--- src/rtl/uart_rx_param.sv ---
// uart_rx_param: parametrised UART receiver (data width, parity, stop bits, baud).
// Double-flop synchroniser, 3-sample mid-bit majority vote, start-glitch rejection,
// parity and framing error pulses.
// Ports:
//   sys_clk    - system clock, all logic rising-edge
//   rst        - asynchronous active-high reset
//   rx         - serial line, idle high, LSB first, asynchronous to sys_clk
//   data_out   - last received data word, held until the next good frame
//   valid_flag - one-cycle pulse, data_out valid
//   parity_err - one-cycle pulse with valid_flag on parity mismatch
//   frame_err  - one-cycle pulse when a stop bit is sampled low
//   busy       - high while the receiver is not idle
module uart_rx_param #(
  parameter int CLK_FREQ  = 50_000_000,
  parameter int BAUD      = 9600,
  parameter int DATA_BITS = 8,
  parameter int PARITY    = 0,
  parameter int STOP_BITS = 1
) (
  input  logic                 sys_clk,
  input  logic                 rst,
  input  logic                 rx,
  output logic [DATA_BITS-1:0] data_out,
  output logic                 valid_flag,
  output logic                 parity_err,
  output logic                 frame_err,
  output logic                 busy
);

  localparam int CPB   = CLK_FREQ / BAUD;
  localparam int HALF  = CPB / 2;
  localparam int CNT_W = $clog2(CPB);
  localparam int IDX_W = $clog2(DATA_BITS + 1);

  localparam logic [CNT_W-1:0] C_LAST = CNT_W'(CPB - 1);
  localparam logic [CNT_W-1:0] C_S0   = CNT_W'(HALF - 1);
  localparam logic [CNT_W-1:0] C_S1   = CNT_W'(HALF);
  localparam logic [CNT_W-1:0] C_DEC  = CNT_W'(HALF + 1);
  localparam logic [IDX_W-1:0] I_DATA = IDX_W'(DATA_BITS);
  localparam logic [IDX_W-1:0] I_STOP = IDX_W'(STOP_BITS - 1);
  localparam logic             ODD    = (PARITY == 1);

  typedef enum logic [2:0] {
    S_IDLE, S_START, S_DATA, S_PARITY, S_STOP, S_BREAK
  } state_t;

  state_t                 r_state;
  state_t                 w_next;
  logic                   r_s1, r_s2, r_s2_d;
  logic [CNT_W-1:0]       r_cnt;
  logic [IDX_W-1:0]       r_idx;
  logic                   r_smp0, r_smp1;
  logic [DATA_BITS-1:0]   r_shift;
  logic                   r_perr;
  logic [DATA_BITS-1:0]   r_data;
  logic                   r_valid, r_perr_o, r_ferr;

  logic w_fall, w_dec, w_wrap, w_maj;
  logic w_valid_set, w_ferr_set, w_perr_set, w_busy;

  assign w_fall = r_s2_d & ~r_s2;
  assign w_dec  = (r_cnt == C_DEC);
  assign w_wrap = (r_cnt == C_LAST);
  // Third sample is the live synchronised value at the decision count.
  assign w_maj  = (r_smp0 & r_smp1) | (r_smp0 & r_s2) | (r_smp1 & r_s2);

  // State register
  always_ff @(posedge sys_clk or posedge rst) begin
    if (rst) r_state <= S_IDLE;
    else     r_state <= w_next;
  end

  // Next-state logic
  always_comb begin
    w_next = r_state;
    case (r_state)
      S_IDLE:   if (w_fall) w_next = S_START;
      S_START: begin
        if (w_dec && w_maj) w_next = S_IDLE;
        else if (w_wrap)    w_next = S_DATA;
      end
      S_DATA:   if (w_wrap && (r_idx == I_DATA))
                  w_next = (PARITY != 0) ? S_PARITY : S_STOP;
      S_PARITY: if (w_wrap) w_next = S_STOP;
      S_STOP: begin
        if (w_dec) begin
          if (!w_maj)                w_next = S_BREAK;
          else if (r_idx == I_STOP)  w_next = S_IDLE;
        end
      end
      S_BREAK:  if (r_s2) w_next = S_IDLE;
      default:  w_next = S_IDLE;
    endcase
  end

  // Output / event decode
  always_comb begin
    w_valid_set = 1'b0;
    w_ferr_set  = 1'b0;
    w_perr_set  = 1'b0;
    w_busy      = (r_state != S_IDLE);
    if (r_state == S_STOP && w_dec) begin
      w_ferr_set  = ~w_maj;
      w_valid_set = w_maj & (r_idx == I_STOP);
    end
    if (r_state == S_PARITY && w_dec)
      w_perr_set = ((^r_shift) ^ w_maj) != ODD;
  end

  // Datapath: synchroniser, bit timer, sampling, shift register, output pulses
  always_ff @(posedge sys_clk or posedge rst) begin
    if (rst) begin
      r_s1     <= 1'b1;
      r_s2     <= 1'b1;
      r_s2_d   <= 1'b1;
      r_cnt    <= '0;
      r_idx    <= '0;
      r_smp0   <= 1'b1;
      r_smp1   <= 1'b1;
      r_shift  <= '0;
      r_perr   <= 1'b0;
      r_data   <= '0;
      r_valid  <= 1'b0;
      r_perr_o <= 1'b0;
      r_ferr   <= 1'b0;
    end else begin
      r_s1   <= rx;
      r_s2   <= r_s1;
      r_s2_d <= r_s2;

      // Timer holds at 0 in IDLE so the first START cycle is count 0.
      if (r_state == S_IDLE || w_next == S_IDLE || w_next == S_BREAK || w_wrap)
        r_cnt <= '0;
      else
        r_cnt <= r_cnt + 1'b1;

      if (r_cnt == C_S0) r_smp0 <= r_s2;
      if (r_cnt == C_S1) r_smp1 <= r_s2;

      // idx counts data bits in DATA and stop bits in STOP.
      if (w_next != r_state)
        r_idx <= '0;
      else if (w_dec && (r_state == S_DATA || r_state == S_STOP))
        r_idx <= r_idx + 1'b1;

      if (w_dec && r_state == S_DATA)
        r_shift <= {w_maj, r_shift[DATA_BITS-1:1]};

      if (r_state == S_IDLE) r_perr <= 1'b0;
      else if (w_perr_set)   r_perr <= 1'b1;

      r_valid  <= w_valid_set;
      r_ferr   <= w_ferr_set;
      r_perr_o <= w_valid_set & r_perr;
      if (w_valid_set) r_data <= r_shift;
    end
  end

  assign data_out   = r_data;
  assign valid_flag = r_valid;
  assign parity_err = r_perr_o;
  assign frame_err  = r_ferr;
  assign busy       = w_busy;

endmodule
--- config.mk ---
export PLATFORM = asap7
export DESIGN_NAME = uart_rx_param
export DESIGN_NICKNAME = d
export VERILOG_FILES = /design/src/rtl/uart_rx_param.sv
export SDC_FILE = /design/constraint.sdc
export NUM_CORES = 1
export LEC_CHECK = 0
export ABC_AREA = 1
export BUFFER_PORTS_ARGS = -buffer_cell BUFx4_ASAP7_75t_R
export CAP_MARGIN = 5
export CORE_ASPECT_RATIO = 1.1
export CORE_MARGIN = 1.2
export CORE_UTILIZATION = 33
export CORNER = TC
export CTS_CLUSTER_DIAMETER = 15
export DETAILED_ROUTE_END_ITERATION = 7
export SETUP_SLACK_MARGIN = 10.0
export SYNTH_ARGS = -nofsm -noshare
export SYNTH_HDL_FRONTEND = slang
export SYNTH_SLANG_ARGS = --single-unit
--- constraint.sdc ---
# times in ps, capacitances in fF
create_clock -name sys_clk -period 850 [get_ports sys_clk]
set_input_delay 85 -clock sys_clk [delete_from_list [all_inputs] [get_ports sys_clk]]
set_output_delay 85 -clock sys_clk [all_outputs]
set_load 2 [all_outputs]
==> results.yml, run 1 <==
clock_network:
  cts_buffer_depth: 2
  cts_resized: 0
  cts_root_buffer: "BUFx4"
  clkTransAtPathRegs_ps: 25
  h-tree-depth: 2
  clock_latency_ps: 57
  cts_tree: "done"
  clkSinkCount: 45
  numCtsBuffers: 5
  cts_setup_buffers: 0
  postCtsHoldBufs: 0
detailed_routing:
  dr.pass1.iters: 2
  m3_wirelength_um: 306
  wl_per_cell_um: 1.37
  initialDrtViolationCount: 85
  wl_m2_um: 246
  ant_nets: 0
  vias: 2328
  wl_m4_um: 25
  via_per_inst: 5.45
  totalWireLength_um: 586
  drc_errors: 0
floorplanning:
  die_h_um: 14.0
  rows: 42
  die_w_um: 13.0
  design.die.area_sq_um: 182
  initial_core_util_pct: 34.1
  ios: 15
  core_sq_um: 119
critical_path:
  slowest_stage: "OAI21x1"
  critical_path.max_fanout: 13
  required_ps: 899
  critical_path_buf_inv_count: 1
  arrival_ps: 444
  critical_path.startpoint_type: "flop"
  path_cells: "INVx2, NAND2x2, NOR2x2, NAND2x2, NOR3x1, AOI21x1, NAND2x1, NOR2x2, AOI21x1, OAI21x1, NOR2x1"
  cp_top_family: "compound AO/OA/AOI/OAI gates"
  crit_path_end_kind: "flop"
  critPathMaxStageDelay_ps: 107
  path_class: "flop to flop"
pwr:
  powerDensity_mw_per_mm2: 1650
  p_leak_nw: 33.5
  ir_drop_v: 0.000636
logic_synthesis:
  ys_seq_area_share_pct: 42.1
  synth_cells: 281
  ys_types: 33
  ys_warn_count: 1
  synth.avg_cell_area_sq_um: 0.144
  synth_area_sq_um: 40.5
  ys_ff_latch: 45
placement:
  post_dp_cell_area_sq_um: 45.8
  port_buffers: 14
  gp_congestion: 0.549
  dp_hpwl_um: 458
  dp.cells: 419
timing:
  tns_ps: 0
  relSlewSlack_pct: 25.8
  clock.fmax_ghz: 2.53
  setup_violations: 0
  fin_skew_ps: 4.00
  rsz0062_at_grt: "no"
  fin_crit_sh_pct: 46.5
  hold_viol_final: 0
  period_needed_ps: 395
  hold_slack_ps: 33.4
  worst_pin_slew_ps: 238
  drv_slew: 0
run_status:
  status: "finished clean"
final_layout:
  antennaDiodeCount: 0
  layout-drive-gt1-share_pct: 26.2
  area_growth_pct: 14.9
  fill_cells: 587
  fin_cells: 427
  final_cell_area_sq_um: 46.6
  nets: 345
min_path:
  hp-class: "input pin to flop"
global_route:
  grt_max_degree: 46
  overflow: 0
  grt_pass1_vias: 2209
  grt_pass1_wl_um: 996
  grtUsageTotal_pct: 4.14
job:
  cap_violations: 0
[stage by stage]
stage	total power, W	setup slack [ps]	util [%]
6_report	0.0000768	455	39.2
3_5_place_dp	0.0000449	454	38.6
2_1_floorplan	0.0000440	530	-
3_3_place_gp	0.0000448	459	38.6
5_1_grt	0.0000800	439	39.2
4_1_cts	0.0000781	452	39.2
[cells by family (layout without fill, tap and decap cells)]
kind of cell,Yosys count,count (layout),share of synthesized area (%)
flip-flops,45,45,42.1
buffers and inverters,64,82,8.13
XOR/XNOR,21,21,8.35
other,1,45,0.108
adder cells (fa/ha/maj),1,1,0.324
AND/OR/NAND/NOR,113,113,32.1
AO/OA/AOI/OAI,36,36,8.92
[worst reg2reg max path, delay by kind of cell (launching register included)]
| kind | cells | stage delay [ps] |
|---|---|---|
| buffers and inverters | 1 | 19 |
| AOI/OAI and AO/OA | 3 | 140 |
| and+or+nand+nor | 7 | 142 |
| DFF | 1 | 87 |
[layer usage]
metal | global-route usage [%] | up-vias | part of all wire (%)
M1 | - | 933 | -
M6 | 0 | 0 | 0
M5 | 0.762 | 0 | 1.0
M7 | 0 | - | 0
M4 | 1.26 | 6 | 4.3
M3 | 8.83 | 53 | 52
M2 | 9.17 | 1336 | 42
[path summary, 6_finish.rpt]
kind	to	from	cells after the start	slack (ps)
min reg2reg	r_s2	r_s1	1	46
max in group asynchronous	r_s1	rst	2	682
max reg2reg	r_cnt[1]	r_cnt[3]	11	455
min	r_s1	rx	1	33
min in group asynchronous	data_out[6]	rst	2	78
max	r_cnt[1]	r_cnt[3]	11	455
[layout by cell type, fill, tap and decap left out]
master       netlist  final
NOR3x1             6      6
AO32x1             1      1
AND5x1             2      2
BUFx4              0     19
NAND2x1           21     21
AOI21x1            5      5
AND2x2             3      3
TIEHIx1            1     45
OAI21x1            4      4
XOR2x2            18     18
XNOR2x2            2      2
XOR2x1             1      1
NAND2x2            6      6
NOR2x2            19     19
NAND3x2            4      4
OR3x2              1      1
AOI211x1           1      1
OR3x1              3      3
INVx4              1      1
AO22x2             1      1
MAJx2              1      1
NAND3x1            4      4
AO21x1            22     22
AND3x1            15     15
OR4x1              1      1
INVx1             50     49
AND4x1             1      1
INVx2              9     10
DFFASRHQNx1       45     45
BUFx2              2      3
OA21x2             2      2
NOR2x1            27     27
[flip-flops by register name, indices dropped and copies added (netlist names), 3 cells and up]
name,count
r_cnt,13
data_out,8
r_shift,8
r_idx,4
r_state,3
[synthesized netlist by cell type, drive strengths merged]
library cell  instances  area (sq um)
OR3                   4         0.365
XOR2                 19          3.06
INV                  60          2.80
OA21                  2         0.204
OAI21                 4         0.467
AND5                  2         0.233
AO22                  1         0.146
AND4                  1         0.102
NAND2                27          2.71
NOR3                  6         0.962
XNOR2                 2         0.321
OR4                   1         0.102
MAJ                   1         0.131
BUF                   4         0.496
AO32                  1         0.117
NOR2                 46          5.13
AOI211                1         0.175
AND3                 15          1.31
NAND3                 8          1.81
AND2                  3         0.262
TIEHI                 1        0.0437
AOI21                 5         0.583
DFFASRHQN            45          17.1
AO21                 22          1.92
[where the power goes]
| group | total (W) | leakage, nW | internal [W] | switching (W) |
|---|---|---|---|---|
| Clock | 0.0000331 | 0.801 | 0.0000141 | 0.0000190 |
| Sequential | 0.0000356 | 6.44 | 0.0000351 | 0.000000419 |
| Combinational | 0.00000812 | 26.2 | 0.00000178 | 0.00000631 |
| Total | 0.0000768 | 33.5 | 0.0000511 | 0.0000257 |
[final cells by class]
type	instances	area, sq um	area share, %
Tap cell	84	2.45	5.26
Multi-Input combinational cell	171	20.1	43.2
Inverter	60	2.81	6.04
Sequential cell	45	17.1	36.6
Clock buffer	8	0.729	1.57
Tie cell	45	1.97	4.23
Timing Repair Buffer	14	1.43	3.07
Power figures use the tool's default switching activity.
==> inputs of run 2 (changes only) <==
==> constraint.sdc (replaced) <==
# times in ps, capacitances in fF
create_clock -name sys_clk -period 320 [get_ports sys_clk]
set_input_delay 32 -clock sys_clk [delete_from_list [all_inputs] [get_ports sys_clk]]
set_output_delay 32 -clock sys_clk [all_outputs]
set_load 2 [all_outputs]
==> results.yml, run 2 (same netlist as run 1, synthesis figures left out) <==
clock_network:
  clock_latency_ps: 59
  cts_tree: "done"
  clkSinkCount: 45
  numCtsBuffers: 5
  h-tree-depth: 2
  clkTransAtPathRegs_ps: 29
  cts_root_buffer: "BUFx4"
  cts_buffer_depth: 2
timing:
  relSlewSlack_pct: 54.8
  worst_pin_slew_ps: 145
  fin_skew_ps: 4.13
  rsz0062_at_grt: "yes"
  hold_viol_final: 0
  period_needed_ps: 309
  hold_slack_ps: 5.80
  drv_slew: 0
  fin_crit_sh_pct: 96.5
  setup_ws_ps: 11.3
  setup_violations: 0
  clock.fmax_ghz: 3.24
global_route:
  grt_pass1_wl_um: 1110
  grtUsageTotal_pct: 4.63
  overflow: 0
  grt_max_degree: 32
  grt_pass1_vias: 2452
critical_path:
  critPathMaxStageDelay_ps: 79
  r2r_cells: 12
  cp_top_family: "simple AND/OR/NAND/NOR gates"
  required_ps: 363
  path_class: "flop to flop"
  arrival_ps: 352
  critical_path_buf_inv_count: 4
  path_cells: "INVx4, BUFx6f, NAND3x2, INVx2, NAND3x2, NAND2x1, AOI21x1, NOR2x2, AOI21x1, OAI21x1, BUFx6f, NOR2x2"
  critical_path.startpoint_type: "flop"
  crit_path_end_kind: "flop"
  slowest_stage: "DFFASRHQNx1"
  r2r_start: "r_cnt[2]"
  reg2reg_slack_ps: 11
  reg2reg_to: "r_cnt[11]"
  critical_path.max_fanout: 6
detailed_routing:
  wl_per_cell_um: 1.35
  ant_nets: 0
  wl_m4_um: 31
  wl_m2_um: 243
  initialDrtViolationCount: 35
  dr.pass1.iters: 3
  m3_wirelength_um: 342
  totalWireLength_um: 630
  top_layer_used: "M5"
  drc_errors: 0
  vias: 2464
  via_per_inst: 5.26
floorplanning:
  ios: 15
  die_w_um: 13.0
  design.die.area_sq_um: 182
  core_sq_um: 119
  rows: 42
  initial_core_util_pct: 34.1
  die_h_um: 14.0
final_layout:
  final_cell_area_sq_um: 51.0
  layout-drive-gt1-share_pct: 34.6
  fin_cells: 468
  fill_cells: 601
  final_common_cell: "INVx1"
  antennaDiodeCount: 0
  top_register: "r_cnt"
  final_cell_mix: "49 x INVx1, 45 x DFFASRHQNx1, 45 x TIEHIx1"
  area_growth_pct: 25.9
  nets: 386
  largest_reg_flops: 13
pwr:
  p_leak_nw: 43.0
  powerDensity_mw_per_mm2: 4230
  power_w: 0.000216
  ir_drop_v: 0.00215
min_path:
  hp-class: "input pin to async pin"
placement:
  dp.cells: 435
  post_dp_cell_area_sq_um: 47.4
  gp_congestion: 0.546
  dpl_worst_slack_ps: 3.13
  port_buffers: 14
  dp_hpwl_um: 490
job:
  cap_violations: 0
run_status:
  status: "finished clean"
run 2: cell types whose count changed in the layout (fill, tap and decap cells not counted), sizes merged:
cell | previous run | this run
INV | 60 | 62
BUF | 22 | 60
CKINVDC | 0 | 1
run 2: power by group:
part	internal (W)	total, W	switching [W]
sequential	0.0000931	0.0000942	0.00000104
combinational	0.00000705	0.0000245	0.0000174
clock	0.0000345	0.0000972	0.0000628
run 2: worst max path at each step:
stage	startpoint	endpoint	slack, ps	depth (start not counted)
after global placement	r_cnt[4]	r_idx[0]	8	10
after CTS	r_cnt[0]	r_idx[2]	7	11
after detailed placement	r_cnt[0]	r_idx[0]	3	11
after floorplan	r_cnt[1]	r_cnt[10]	-0.5	11
final	r_cnt[2]	r_cnt[11]	11	12
after global routing	r_cnt[6]	r_cnt[9]	-1	12
run 2: routing by layer:
metal	track usage, %	vias to the layer above
M1	-	1014
M4	1.33	13
M5	1.17	0
M7	0	-
M3	9.97	63
M6	0	0
M2	9.94	1374
run 2: what timing repair did:
| item | in CTS | in global routing |
|---|---|---|
| endpoints found under the hold margin | 1 | 0 |
| resized for setup | 1 | 2 |
| pin swaps | 7 | 9 |
| setup endpoints to repair | 17 | 17 |
| setup buffers | 19 | 4 |
| hold buffers | 2 | 0 |
run 2: layout make-up:
class	instances	area, sq um	share of cell area, %
clock buffers	5	0.510	1.00
repair buffers	55	5.39	10.6
flip-flops and latches	45	17.1	33.4
multi-input cells	171	20.3	39.8
tie cells	45	1.97	3.86
well taps	84	2.45	4.80
inverters	60	2.81	5.52
clock inverters	3	0.510	1.00
run 2: through the flow:
| stage | setup TNS (ps) | utilization [%] |
|---|---|---|
| 2_1_floorplan | -4.52 | - |
| 3_3_place_gp | 0 | 39.9 |
| 3_5_place_dp | 0 | 39.9 |
| 4_1_cts | 0 | 42.6 |
| 5_1_grt | -5.58 | 42.9 |
| 6_report | 0 | 42.9 |
